$ cat src/rtl/branch_unit_pkg.sv
// Shared definitions for the branch resolution unit.
//   - branch condition encodings carried on the 3-bit op field
//   - FSM state type for branch_unit
//   - sequential fetch increment used when the branch falls through
// Optional feature macro: BRANCH_UNIT_UNSIGNED_EN (enables BLTU/BGEU).
package branch_unit_pkg;

  localparam logic [2:0] OP_BEQ  = 3'b000;
  localparam logic [2:0] OP_BNE  = 3'b001;
  localparam logic [2:0] OP_BLT  = 3'b100;
  localparam logic [2:0] OP_BGE  = 3'b101;
  localparam logic [2:0] OP_BLTU = 3'b110;
  localparam logic [2:0] OP_BGEU = 3'b111;

  localparam int unsigned PC_INC = 4;

  typedef enum logic [1:0] {
    ST_IDLE = 2'd0,
    ST_CMP  = 2'd1,
    ST_DONE = 2'd2
  } state_t;

endpackage

$ cat src/rtl/branch_cmp.sv
// Combinational operand comparator for branch_unit.
// Ports:
//   a, b  : N-bit operands (rs1, rs2)
//   eq    : a == b
//   lt_s  : a < b as two's-complement values
//   lt_u  : a < b as unsigned values (constant 0 unless
//           BRANCH_UNIT_UNSIGNED_EN is defined)
// Optional feature macro: BRANCH_UNIT_UNSIGNED_EN.
module branch_cmp #(
  parameter int N = 32
) (
  input  logic [N-1:0] a,
  input  logic [N-1:0] b,
  output logic         eq,
  output logic         lt_s,
  output logic         lt_u
);

`ifdef BRANCH_UNIT_UNSIGNED_EN
  // Extra MSB of the zero-extended subtraction is the borrow out.
  logic [N:0] diff;
  assign diff = {1'b0, a} - {1'b0, b};
  assign lt_u = diff[N];
`else
  // Without unsigned compares the borrow is never needed, so the
  // subtractor is only N bits wide.
  logic [N-1:0] diff;
  assign diff = a - b;
  assign lt_u = 1'b0;
`endif

  logic ovf;

  // Signed overflow: operands differ in sign and the result sign differs
  // from a. The raw sign bit alone is wrong when the subtraction overflows.
  assign ovf  = (a[N-1] ^ b[N-1]) & (diff[N-1] ^ a[N-1]);
  assign lt_s = diff[N-1] ^ ovf;
  assign eq   = (diff[N-1:0] == '0);

endmodule

$ cat src/rtl/branch_unit.sv
// Branch resolution unit: captures one branch request, evaluates its
// condition and returns the taken flag and resolved fetch address through
// a valid/ready handshake. Three-state FSM: IDLE (accept), CMP (evaluate),
// DONE (hold result until consumed).
// Ports:
//   clk, rstn           : clock, synchronous active-low reset
//   in_valid, in_ready  : request handshake
//   op, a, b, pc, imm   : condition code, operands, branch PC, byte offset
//   out_valid, out_ready: result handshake
//   taken, next_pc      : resolved condition and fetch address
//   illegal             : op not supported (result is pc+4, not taken)
// Optional feature macro: BRANCH_UNIT_UNSIGNED_EN (enables BLTU/BGEU).
module branch_unit
  import branch_unit_pkg::*;
#(
  parameter int N = 32
) (
  input  logic         clk,
  input  logic         rstn,
  input  logic         in_valid,
  output logic         in_ready,
  input  logic [2:0]   op,
  input  logic [N-1:0] a,
  input  logic [N-1:0] b,
  input  logic [N-1:0] pc,
  input  logic [N-1:0] imm,
  output logic         out_valid,
  input  logic         out_ready,
  output logic         taken,
  output logic [N-1:0] next_pc,
  output logic         illegal
);

  // Returns {illegal, taken} for a condition code and comparator flags.
  function automatic logic [1:0] resolve(input logic [2:0] code,
                                         input logic eq, input logic lt_s,
                                         input logic lt_u);
    logic [1:0] r;
    r = 2'b10;
    case (code)
      OP_BEQ:  r = {1'b0, eq};
      OP_BNE:  r = {1'b0, ~eq};
      OP_BLT:  r = {1'b0, lt_s};
      OP_BGE:  r = {1'b0, ~lt_s};
`ifdef BRANCH_UNIT_UNSIGNED_EN
      OP_BLTU: r = {1'b0, lt_u};
      OP_BGEU: r = {1'b0, ~lt_u};
`endif
      default: r = 2'b10;
    endcase
`ifndef BRANCH_UNIT_UNSIGNED_EN
    r = r | {1'b0, lt_u & 1'b0};
`endif
    return r;
  endfunction

  state_t state, state_nx;
  logic   capture, compute;

  logic [2:0]   op_p0;
  logic [N-1:0] a_p0, b_p0, pc_p0, imm_p0;

  logic         taken_p1, illegal_p1;
  logic [N-1:0] next_pc_p1;

  logic         cmp_eq, cmp_lt_s, cmp_lt_u;
  logic [1:0]   res;
  logic [N-1:0] pc_res;

  always_ff @(posedge clk) begin
    if (!rstn) state <= ST_IDLE;
    else       state <= state_nx;
  end

  always_comb begin
    state_nx  = state;
    in_ready  = 1'b0;
    out_valid = 1'b0;
    capture   = 1'b0;
    compute   = 1'b0;
    case (state)
      ST_IDLE: begin
        // Held low during reset so nothing is offered before release.
        in_ready = rstn;
        if (in_valid && rstn) begin
          capture  = 1'b1;
          state_nx = ST_CMP;
        end
      end
      ST_CMP: begin
        compute  = 1'b1;
        state_nx = ST_DONE;
      end
      ST_DONE: begin
        out_valid = 1'b1;
        if (out_ready) state_nx = ST_IDLE;
      end
      default: state_nx = ST_IDLE;
    endcase
  end

  // ---- stage p0: request capture (data only, no reset needed) ----
  always_ff @(posedge clk) begin
    if (capture) begin
      op_p0  <= op;
      a_p0   <= a;
      b_p0   <= b;
      pc_p0  <= pc;
      imm_p0 <= imm;
    end
  end

  branch_cmp #(.N(N)) u_cmp (
    .a    (a_p0),
    .b    (b_p0),
    .eq   (cmp_eq),
    .lt_s (cmp_lt_s),
    .lt_u (cmp_lt_u)
  );

  assign res    = resolve(op_p0, cmp_eq, cmp_lt_s, cmp_lt_u);
  assign pc_res = res[0] ? (pc_p0 + imm_p0) : (pc_p0 + N'(PC_INC));

  // ---- stage p1: resolved result, held stable through DONE ----
  // Visible outputs are cleared on reset so a discarded request leaves
  // nothing behind.
  always_ff @(posedge clk) begin
    if (!rstn) begin
      taken_p1   <= 1'b0;
      illegal_p1 <= 1'b0;
      next_pc_p1 <= '0;
    end else if (compute) begin
      taken_p1   <= res[0];
      illegal_p1 <= res[1];
      next_pc_p1 <= pc_res;
    end
  end

  assign taken   = taken_p1;
  assign illegal = illegal_p1;
  assign next_pc = next_pc_p1;

endmodule

$ cat config.mk
export PLATFORM = asap7
export DESIGN_NAME = branch_unit
export DESIGN_NICKNAME = d
export VERILOG_FILES = /design/src/rtl/branch_unit_pkg.sv /design/src/rtl/branch_cmp.sv /design/src/rtl/branch_unit.sv
export SDC_FILE = /design/constraint.sdc
export NUM_CORES = 1
export LEC_CHECK = 0
export ABC_AREA = 1
export BUFFER_PORTS_ARGS = -buffer_cell BUFx2_ASAP7_75t_R
export CAP_MARGIN = 10
export CELL_PAD_IN_SITES_DETAIL_PLACEMENT = 0
export CELL_PAD_IN_SITES_GLOBAL_PLACEMENT = 2
export CORE_ASPECT_RATIO = 1.5
export CORE_MARGIN = 2.5
export CORE_UTILIZATION = 40
export CORNER = TC
export CTS_CLUSTER_DIAMETER = 40
export DETAILED_ROUTE_END_ITERATION = 10
export GPL_TIMING_DRIVEN = 1
export PLACE_DENSITY_LB_ADDON = 0.25
export REMOVE_ABC_BUFFERS = 1
export SYNTH_ARGS = -nofsm -noshare
export SYNTH_HDL_FRONTEND = slang
export SYNTH_HIERARCHICAL = 1
export SYNTH_MINIMUM_KEEP_SIZE = 0
export SYNTH_SLANG_ARGS = --single-unit
$ cat constraint.sdc
# times in ps, capacitances in fF
create_clock -name clk -period 1325 [get_ports clk]
set_input_delay 132.5 -clock clk [delete_from_list [all_inputs] [get_ports clk]]
set_output_delay 132.5 -clock clk [all_outputs]
set_load 2 [all_outputs]
Word level (Yosys, flattened, before mapping):

Index checks and enable logic that the tools add are counted.

* bits in latches: 0
* register bits: 167
* RAM bits: 0
* output and inout port bits: 36
* ROM bits: 0
* memories: 0
* input bits: 135

* reduce and logical (&&, ||, !) cells: 5
* divide/modulo/power cells: 0
* magnitude comparators: 0
* bitwise operators: 6
* multiplexer cells: 10
* shift operators: 0
* add/subtract/negate cells: 3
* eq/ne operators: 7
* $mul: 0

Operators by type and width (count)
* $add 32x3->32 const B: 1
* $add 32x32->32: 1
* $logic_not 32->1: 1
* $mux 32: 1
* $sub 32x32->32: 1
* $pmux 2 s4: 1
* $eq 3x3->1 const B: 2
* $pmux 2 s3: 1
* $mux 1: 5
* $mux 2: 2
* $ne 2x2->1 const B: 2
* $eq 3x1->1 const B: 1
* $logic_not 3->1: 1
* $xor 1x1->1: 3
* $eq 2x1->1 const B: 1
* $eq 2x2->1 const B: 1
* $logic_not 2->1: 1
* $not 1->1: 2
* $reduce_and 2->1: 1
* $and 1x1->1: 1
* $logic_and 1x1->1: 1

Logic depth before layout (Yosys ltp):

Gate-level depths: netlist of the first run.

* word-level depth: 7
* gate-level depth with buffers: 24

Cells and area by module:

The synthesis of the first run kept the hierarchy.

Modules (own cells, without submodules)
* branch_unit: cells an instance 1348, area an instance 156.341 µm², times used 1
* branch_cmp: cells an instance 527, area an instance 54.690 µm², times used 1

Least setup slack after synthesis of the first run:

OpenSTA, ideal clock, no wires.

* path type: flip-flop to flip-flop
* from: reg a_p0[11]
* to: reg next_pc_p1[3], in the netlist next_pc[3]
* arrival: 511.5 ps
* path buffers: 1
* setup time: 20.6 ps
* cell stages (with the launch flop): 23
* required time: 1304.4 ps
* path slack: 792.9 ps
* period minus slack after synthesis: 532.1 ps
* cells stage by stage: DFFHQNx1 -> INVx1 -> XNOR2x2 -> NAND2x2 -> NOR2x2 -> INVx1 -> NOR2x1 -> NAND3x1 -> NAND2x1 -> XOR2x2 -> NAND2x1 -> NOR2x1 -> NAND2x1 -> NOR3x1 -> NAND2x1 -> OAI21x1 -> OR2x2 -> NAND3x2 -> INVx2 -> BUFx2 -> OR3x1 -> AND2x2 -> AOI21x1

RTL lines
* start: declaration: RTL line branch_unit.sv:61 `logic [N-1:0] a_p0, b_p0, pc_p0, imm_p0;`
* start signal: assignment: RTL line branch_unit.sv:106 `a_p0 <= a;`
* $sub 32x32->32 (*): RTL line branch_cmp.sv:28 `assign diff = a - b;`
* $logic_not 32->1 (*): RTL line branch_cmp.sv:38 `assign eq = (diff[N-1:0] == '0);`
* via cmp_eq: RTL line branch_unit.sv:66 `logic cmp_eq, cmp_lt_s, cmp_lt_u;`
* $not 1->1: RTL line branch_unit.sv:42 `OP_BNE: r = {1'b0, ~eq};`
* $pmux 2 s4 (*): RTL line branch_unit.sv:40 `case (code)`
* $mux 32 (*): RTL line branch_unit.sv:122 `assign pc_res = res[0] ? (pc_p0 + imm_p0) : (pc_p0 + N'(PC_INC));`
* end signal: assignment: RTL line branch_unit.sv:135 `next_pc_p1 <= pc_res;`
* end: declaration: RTL line branch_unit.sv:64 `logic [N-1:0] next_pc_p1;`

The timed path passes the listed nets; every way through them passes the cells marked *.
A chain may end at the register's enable or synchronous reset.

Final worst setup path of the first run:

* from: reg b_p0[1]
* to: reg next_pc_p1[15], in the netlist next_pc[15]

RTL lines
* start: declaration: RTL line branch_unit.sv:61
* start signal: assignment: RTL line branch_unit.sv:107 `b_p0 <= b;`
* $sub 32x32->32 (*): RTL line branch_cmp.sv:28
* $logic_not 32->1 (*): RTL line branch_cmp.sv:38
* via cmp_eq: RTL line branch_unit.sv:66
* $not 1->1: RTL line branch_unit.sv:42
* $pmux 2 s4 (*): RTL line branch_unit.sv:40
* $mux 32 (*): RTL line branch_unit.sv:122

Marks and branches as above.

==> results of run 1 <==
## through the flow
| step | hold slack [ps] | cells | util | total power [mW] |
|---|---|---|---|---|
| 5_1_grt | 55.0 | 2214 | 0.446 | 0.935 |
| 4_1_cts | 53.6 | 2214 | 0.446 | 0.907 |
| 2_1_floorplan | 51.5 | 1801 | - | 0.655 |
| 3_5_place_dp | 53.5 | 2182 | 0.431 | 0.718 |
| 6_report | 53.7 | 2214 | 0.446 | 0.900 |
| 3_3_place_gp | 52.8 | 2182 | 0.431 | 0.717 |
## cell type report
cell class	count	area [µm²]
timing repair buffer	175	12.9
multi-input combinational	1351	144
fill	2907	288
inverter	283	12.5
clock inverter	9	1.08
sequential	167	48.7
tap	206	6.01
clock buffer	23	7.01
## routing by layer
layer / vias up / global-route usage
M5: 0 / 0.0272
M3: 343 / 0.196
M4: 141 / 0.0243
M7: - / 0
M1: 6137 / -
M2: 7839 / 0.135
M6: 0 / 0
## how the worst max path moves through the flow
stage / start / to / slack [ps] / depth (start not counted)
after floorplan: rstn / a_p0[0] / 611 / 4
after global placement: b_p0[1] / next_pc[15] / 593 / 20
after global routing: b_p0[1] / next_pc[15] / 554 / 20
after detailed placement: b_p0[1] / next_pc[15] / 591 / 20
final: b_p0[1] / next_pc[15] / 579 / 20
after CTS: b_p0[1] / next_pc[6] / 588 / 20
## sequential cells by signal, indices dropped and copies added (netlist names)
name	count
taken	1
op_p0	3
imm_p0	32
b_p0	32
pc_p0	32
state	2
illegal	1
next_pc	32
a_p0	32
## critical path, cell delays in order (launching register included)
cell      delay [ps]
DFFHQNx1          56
INVx1             27
INVx1             20
NAND2x1           22
OAI21x1           25
NAND3x1           37
AOI21x1           28
NOR2x1            29
OAI21x1           17
XOR2x2            36
NOR3x1            17
NAND2x1           18
NOR3x1            16
NAND2x1           17
OAI21x1           17
OR2x2             30
NAND3x2           83
INVx2            107
OR3x1             52
AND2x2            22
AOI21x1           12
## power groups by stage
| stage | logic (mW) | registers [mW] | clock network (mW) |
|---|---|---|---|
| finish | 0.485 | 0.228 | 0.188 |
| global route | 0.509 | 0.230 | 0.196 |
| floorplan | 0.429 | 0.226 | 0 |
| global placement | 0.485 | 0.232 | 0 |
| detailed placement | 0.486 | 0.232 | 0 |
| CTS | 0.488 | 0.228 | 0.191 |
## cell usage in the layout, fill, tap and decap left out, types with 16 or more instances in the layout
cell type  count
XNOR2x2       42
OAI21x1      132
NAND2x2       20
NOR2x1       330
NAND2x1      203
BUFx16f       16
AOI21x1      194
DFFHQNx1     167
XOR2x2        93
NOR2x2        25
AND2x2        28
BUFx2        171
AO21x1       195
INVx1        275
OA21x2        21
==> results_dict.tcl, run 1 <==
set metrics [dict create \
    slew_headroom 0.205 \
    grt_setup_unrepaired "false" \
    highest_layer "M5" \
    skew_ps 10.1 \
    synth_area_um2 211 \
    ctsHoldBuffers 0 \
    tns_ps 0 \
    seqPwrFrac 0.253 \
    power.share.clock 0.209 \
    sw_frac_of_total 0.447 \
    cts_resized 0 \
    finalCritPeriodShare 0.563 \
    setup_slack_ps 579 \
    vias 14500 \
    wl_m4_um 258 \
    rr_startpoint "b_p0[1]" \
    switchingPower_mw 0.402 \
    worst_ep_arrival_time_ps 812 \
    cts.clk_slew.worst_paths_ps 16 \
    reg2reg_depth 20 \
    grt_pass1_vias 14100 \
    place_ws_ps 591 \
    hp-start "illegal" \
    holdPathEnd "illegal" \
    routed_wl_mm 5.23 \
    rows 103 \
    synthCells 1874 \
    htree_levels 4 \
    cts_setup_buffers 0 \
    grt_util_all_layers 0.0802 \
    tightest_slew_ps 255 \
    whs_path_depth 1 \
    gp_congestion 0.593 \
    p_int_mw 0.498 \
    wl_per_cell_um 2.36 \
    cts_made_buffers 17 \
    dr.pass1.iters 5 \
    critPathRequiredTime_ps 1391 \
    p_comb_frac 0.539 \
    wl_m3_mm 3.02 \
    cp_max_fo 35 \
    end_kind "flip-flop" \
    reg2reg_slack_ps 579 \
    grt_pass1_wl_mm 7.83 \
    wl_m2_mm 1.70 \
    drtAntennaViolNets 0 \
    max_freq_mhz 1340 \
    drv_cap 0 \
    status "complete, no violations" \
    slew_violations 0 \
    die_x_um 23.8 \
    grt_max_degree 90 \
    area.growth.synth_to_final_pct 9.97 \
    setup_viol 0 \
    avgSynthCellArea_um2 0.113 \
    drive_gt1_frac 0.225 \
    cts_buffer_depth 2 \
    reg2reg_to "next_pc[15]" \
    yosysWarningCount 33 \
    start_kind "flip-flop" \
    core_area_um2 520 \
    vias_per_cell 6.53 \
    cts_tree "done" \
    insertedDiodeCount 0 \
    hold_viol 0 \
    io_buffers 170 \
    worstHoldPathType "reg2reg" \
    dieArea_um2 787 \
    drtIter0Drc 208 \
    clockRootBuffer "BUFx8" \
    path_class "reg2reg" \
    hpwl_mm 4.44 \
    power_leakage_nw 176 \
    post-route-drc-count 0 \
    insertion_delay_ps 85 \
    power_density_nw_per_um2 3880 \
    placed_area_um2 224 \
    final_area_um2 232 \
    boundaryPins 171 \
    nets 2131 \
    grt_overflow 0 \
    die_y_um 33.1 \
    final.min_clock_period_ps 746 \
    initial_core_util 0.406 \
    cts.sinks 167 \
    ir_worst_vdd_mv 1.43 \
]
Note: power is estimated with default switching activity, not from simulation.
==> run 2, diff against run 1 <==
--- a/config.mk
+++ b/config.mk
@@ -5,14 +5,14 @@
 export SDC_FILE = /design/constraint.sdc
 export NUM_CORES = 1
 export LEC_CHECK = 0
-export ABC_AREA = 1
+export ABC_AREA = 0
 export BUFFER_PORTS_ARGS = -buffer_cell BUFx2_ASAP7_75t_R
 export CAP_MARGIN = 10
 export CELL_PAD_IN_SITES_DETAIL_PLACEMENT = 0
 export CELL_PAD_IN_SITES_GLOBAL_PLACEMENT = 2
 export CORE_ASPECT_RATIO = 1.5
 export CORE_MARGIN = 2.5
-export CORE_UTILIZATION = 40
+export CORE_UTILIZATION = 35
 export CORNER = TC
 export CTS_CLUSTER_DIAMETER = 40
 export DETAILED_ROUTE_END_ITERATION = 10
==> constraint.sdc (replaced) <==
# times in ps, capacitances in fF
create_clock -name clk -period 660 [get_ports clk]
set_input_delay 66 -clock clk [delete_from_list [all_inputs] [get_ports clk]]
set_output_delay 66 -clock clk [all_outputs]
set_load 2 [all_outputs]
==> run 2 against run 1 <==
Net effect: clock skew is 2.4 ps lower; cell count decreased by 7.5%; clock power increased by 90%; setup slack worse by 560 ps; sequential power up 100%; critical path type unchanged.
==> results_dict.tcl, run 2 <==
set metrics [dict create \
    final.min_clock_period_ps 646 \
    dieArea_um2 800 \
    grt_overflow 0 \
    cts.clk_slew.worst_paths_ps 14 \
    wl_per_cell_um 2.32 \
    utilization 0.416 \
    reg2reg_slack_ps 14 \
    avgSynthCellArea_um2 0.120 \
    setup_slack_ps 13.9 \
    multi_input_area_um2 125 \
    ir_worst_vdd_mv 2.52 \
    drive_gt1_frac 0.438 \
    setup_viol 0 \
    grt_pass1_vias 13300 \
    skew_ps 7.71 \
    yosysWarningCount 33 \
    insertedDiodeCount 0 \
    n_fill_cell 2818 \
    start_kind "flip-flop" \
    tightest_slew_ps 196 \
    htree_levels 4 \
    vias_per_cell 6.73 \
    drtIter0Drc 313 \
    routed_wl_mm 4.75 \
    cts.sinks 167 \
    vias 13800 \
    grt_util_all_layers 0.0700 \
    status "complete, no violations" \
    grt_pass1_wl_mm 7.13 \
    place_inst 1884 \
    seq_area_um2 48.7 \
    gp_congestion 0.562 \
    tns_ps 0 \
    total_power_mw 1.67 \
    worstHoldPathType "in2reg" \
    cts_tree "done" \
    critPathRequiredTime_ps 726 \
    core_area_um2 531 \
    max_freq_mhz 1550 \
    hold_viol 0 \
    post-route-drc-count 0 \
    path_class "reg2reg" \
    slew_violations 0 \
    final_common_cell "BUFx2" \
    power_density_nw_per_um2 7570 \
    drtAntennaViolNets 0 \
    placed_area_um2 202 \
    hpwl_mm 3.86 \
    final_cell_mix "BUFx2, AO21x1, INVx1" \
    slew_headroom 0.387 \
    dr.pass1.iters 4 \
    cts_buffer_depth 2 \
    insertion_delay_ps 84 \
    whs_ps 6.39 \
    place_ws_ps 7.64 \
    end_kind "flip-flop" \
    synthCells 1577 \
    grt_max_degree 67 \
    cp_max_fo 6 \
    initial_core_util 0.355 \
    area.growth.synth_to_final_pct 17.0 \
    cts_made_buffers 17 \
    die_y_um 33.4 \
    drv_cap 0 \
    worst_ep_arrival_time_ps 712 \
    stdcell_count 2048 \
    synth_area_um2 188 \
    boundaryPins 171 \
    die_x_um 23.9 \
    final_area_um2 221 \
    rows 104 \
    nets 1963 \
    io_buffers 170 \
    power_leakage_nw 181 \
    finalCritPeriodShare 0.979 \
    clockRootBuffer "BUFx8" \
]
run 2: report_power, final:
group          switching, mW  internal [mW]
registers             0.0832          0.384
clock network          0.146          0.210
logic                  0.398          0.447
run 2: timing repair:
item	4_1_cts	5_1_grt
hold buffers	119	1
setup endpoints to repair	2	3
setup buffers	0	11
endpoints found under the hold margin	119	1
cloned	0	1
pin swaps	0	8
gates resized for setup	1	5
run 2: routing by layer:
metal / wire (µm) / GRT usage / share of wire
M7: 0 / 0 / 0
M5: 168 / 0.0226 / 0.035
M4: 247 / 0.0196 / 0.052
M2: 1720 / 0.128 / 0.36
M3: 2610 / 0.165 / 0.55
M6: 0 / 0 / 0
run 2: area by class of cell:
type	instances	area share
multi-input cells	1132	0.565
clock buffers	20	0.0279
repair buffers	328	0.113
inverters	181	0.0362
well taps	208	0.0275
flip-flops and latches	167	0.221
clock inverters	12	0.00945
run 2: path summary, 6_finish.rpt:
check,cells past startpoint,end,startpoint
max,20,next_pc[15],a_p0[3]
min,2,imm_p0[26],imm[26]
max reg2reg,20,next_pc[15],a_p0[3]
min reg2reg,1,next_pc[1],next_pc[1]
run 2: worst max-delay path, cell delays in order (launching register included):
cell,delay [ps]
DFFHQNx1,59
INVx2,14
XNOR2x1,24
OA211x2,39
OA31x2,37
OA211x2,41
OA31x2,28
AO21x2,30
XNOR2x2,30
AND5x1,42
AND5x2,41
AND2x4,20
INVx1,8
AO211x2,25
AOI21x1,29
BUFx3,27
NAND2x1,10
OA22x2,28
OA211x2,37
XOR2x2,34
OA211x2,25
==> run 3, diff against run 2 <==
--- a/config.mk
+++ b/config.mk
@@ -11,7 +11,7 @@
 export CELL_PAD_IN_SITES_DETAIL_PLACEMENT = 0
 export CELL_PAD_IN_SITES_GLOBAL_PLACEMENT = 2
 export CORE_ASPECT_RATIO = 1.5
-export CORE_MARGIN = 2.5
+export CORE_MARGIN = 1
 export CORE_UTILIZATION = 35
 export CORNER = TC
 export CTS_CLUSTER_DIAMETER = 40
==> run 3 against run 2 <==
Net effect: clock-buffer cell count up 6; critical endpoint is now next_pc[12]; via count up 0.33%; routed wire length down 6.1%; sequential cell count unchanged.
==> results_dict.tcl, run 3 (same netlist as run 2, synthesis figures left out) <==
set metrics [dict create \
    grt_max_degree 85 \
    cp_max_fo 8 \
    io_buffers 170 \
    tightest_slew_ps 230 \
    final_common_cell "BUFx2" \
    dieArea_um2 637 \
    final_cell_mix "BUFx2, AO21x1, INVx1" \
    cpMaxStageDelayCell "DFFHQNx1" \
    hpwl_mm 3.57 \
    cts_made_buffers 17 \
    critical-path-top-delay-family "compound AO/OA/AOI/OAI gates" \
    area.growth.synth_to_final_pct 15.1 \
    status "complete, no violations" \
    seqPwrFrac 0.282 \
    cp_slowest_stage_delay_ps 56 \
    grt_pass1_wl_mm 6.77 \
    cts.clk_slew.worst_paths_ps 13 \
    total_power_mw 1.65 \
    drtIter0Drc 303 \
    vias 13800 \
    vias_per_cell 6.87 \
    stdcell_count 2012 \
    slew_violations 0 \
    dr.pass1.iters 4 \
    crit_buf_inv 2 \
    finalCritPeriodShare 0.977 \
    grt_setup_unrepaired "false" \
    switchingPower_mw 0.611 \
    drtAntennaViolNets 0 \
    insertedDiodeCount 0 \
    drive_gt1_frac 0.425 \
    grt_pass1_vias 13300 \
    n_fill_cell 2863 \
    routed_wl_mm 4.46 \
    cts_tree "done" \
    place_inst 1879 \
    final.min_clock_period_ps 645 \
    critPathMostFrequentCell "OA211x2" \
    wl_per_cell_um 2.21 \
    ir_worst_vdd_mv 2.56 \
    cts.sinks 167 \
    clockRootBuffer "BUFx8" \
    initial_core_util 0.355 \
    critPathRequiredTime_ps 726 \
    power_density_nw_per_um2 7630 \
    post-route-drc-count 0 \
    die_y_um 30.4 \
    path_class "reg2reg" \
    htree_levels 4 \
    power_leakage_nw 177 \
    drv_cap 0 \
    p_comb_frac 0.502 \
    rows 104 \
    max_freq_mhz 1550 \
    utilization 0.409 \
    setup_viol 0 \
    sw_frac_of_total 0.369 \
    whs_ps 5.64 \
    start_kind "flip-flop" \
    worstHoldPathType "in2reg" \
    core_area_um2 531 \
    grt_util_all_layers 0.0849 \
    cts_buffer_depth 2 \
    skew_ps 7.11 \
    boundaryPins 171 \
    crit_chain "INVx1 > XNOR2x1 > OA211x2 > OA31x2 > OA211x2 > OA31x2 > AO21x2 > XNOR2x2 > AND5x1 > AND5x2 > AND2x4 > AND2x2 > AO211x2 > AOI21x1 > BUFx6f > OR3x1 > OA211x2 > XOR2x2 > OA21x2" \
    nets 1927 \
    grt_overflow 0 \
    worst_ep_arrival_time_ps 711 \
    gp_congestion 0.575 \
    power.share.clock 0.215 \
    die_x_um 20.9 \
    hold_viol 0 \
    insertion_delay_ps 83 \
    multi_input_area_um2 124 \
    slew_headroom 0.281 \
    seq_area_um2 48.7 \
    tns_ps 0 \
    end_kind "flip-flop" \
    p_int_mw 1.04 \
]
-- run 3: changes by cell type in the layout (fill, tap and decap cells not counted), sizes merged --
| cell | previous run | this run |
|---|---|---|
| BUF | 348 | 318 |
| CKINVDC | 4 | 1 |
| INV | 189 | 186 |
-- run 3: power groups by stage --
| stage | clock network [mW] | logic (mW) | registers [mW] |
|---|---|---|---|
| floorplan | 0 | 0.710 | 0.462 |
| global placement | 0 | 0.816 | 0.476 |
| detailed placement | 0 | 0.819 | 0.476 |
| CTS | 0.364 | 0.833 | 0.469 |
| global route | 0.374 | 0.869 | 0.473 |
| finish | 0.356 | 0.831 | 0.467 |
-- run 3: final timing paths --
check,start,end,slack (ps),cells past startpoint
setup / recovery,b_p0[4],next_pc[12],15,19
hold / removal,pc[3],pc_p0[3],6,2
setup reg to reg,b_p0[4],next_pc[12],15,19
hold reg to reg,next_pc[1],next_pc[1],59,1
-- run 3: metal layers --
layer  track usage  up-vias  wire, µm  part of all wire
M3           0.204      384      2540              0.57
M4          0.0191       99       177             0.040
M2           0.157     7532      1590              0.36
M1               -     5804         -                 -
M5          0.0255        0       143             0.032
M7               0        -         0                 0
M6               0        0         0                 0
-- run 3: what timing repair did --
| action | CTS | global route |
|---|---|---|
| endpoints found under the setup margin | 2 | 7 |
| cloned | 1 | 0 |
| resized for setup | 0 | 1 |
| pin swaps | 1 | 2 |
| hold buffers | 95 | 1 |
| hold endpoints to repair | 95 | 1 |
| setup buffers | 2 | 2 |
-- run 3: metrics by stage --
stage,area (µm²),setup WS (ps)
final,217,15.2
after global routing,217,0.237
after global placement,202,6.42
after CTS,217,0.764
after floorplan,181,-76.6
after detailed placement,202,4.03
-- run 3: cell type report --
type / instances / area share
Multi-Input combinational cell: 1132 / 0.574
Sequential cell: 167 / 0.225
Timing Repair Buffer: 292 / 0.102
Inverter: 181 / 0.0366
Clock buffer: 26 / 0.0316
Tap cell: 208 / 0.0280
Clock inverter: 6 / 0.00363
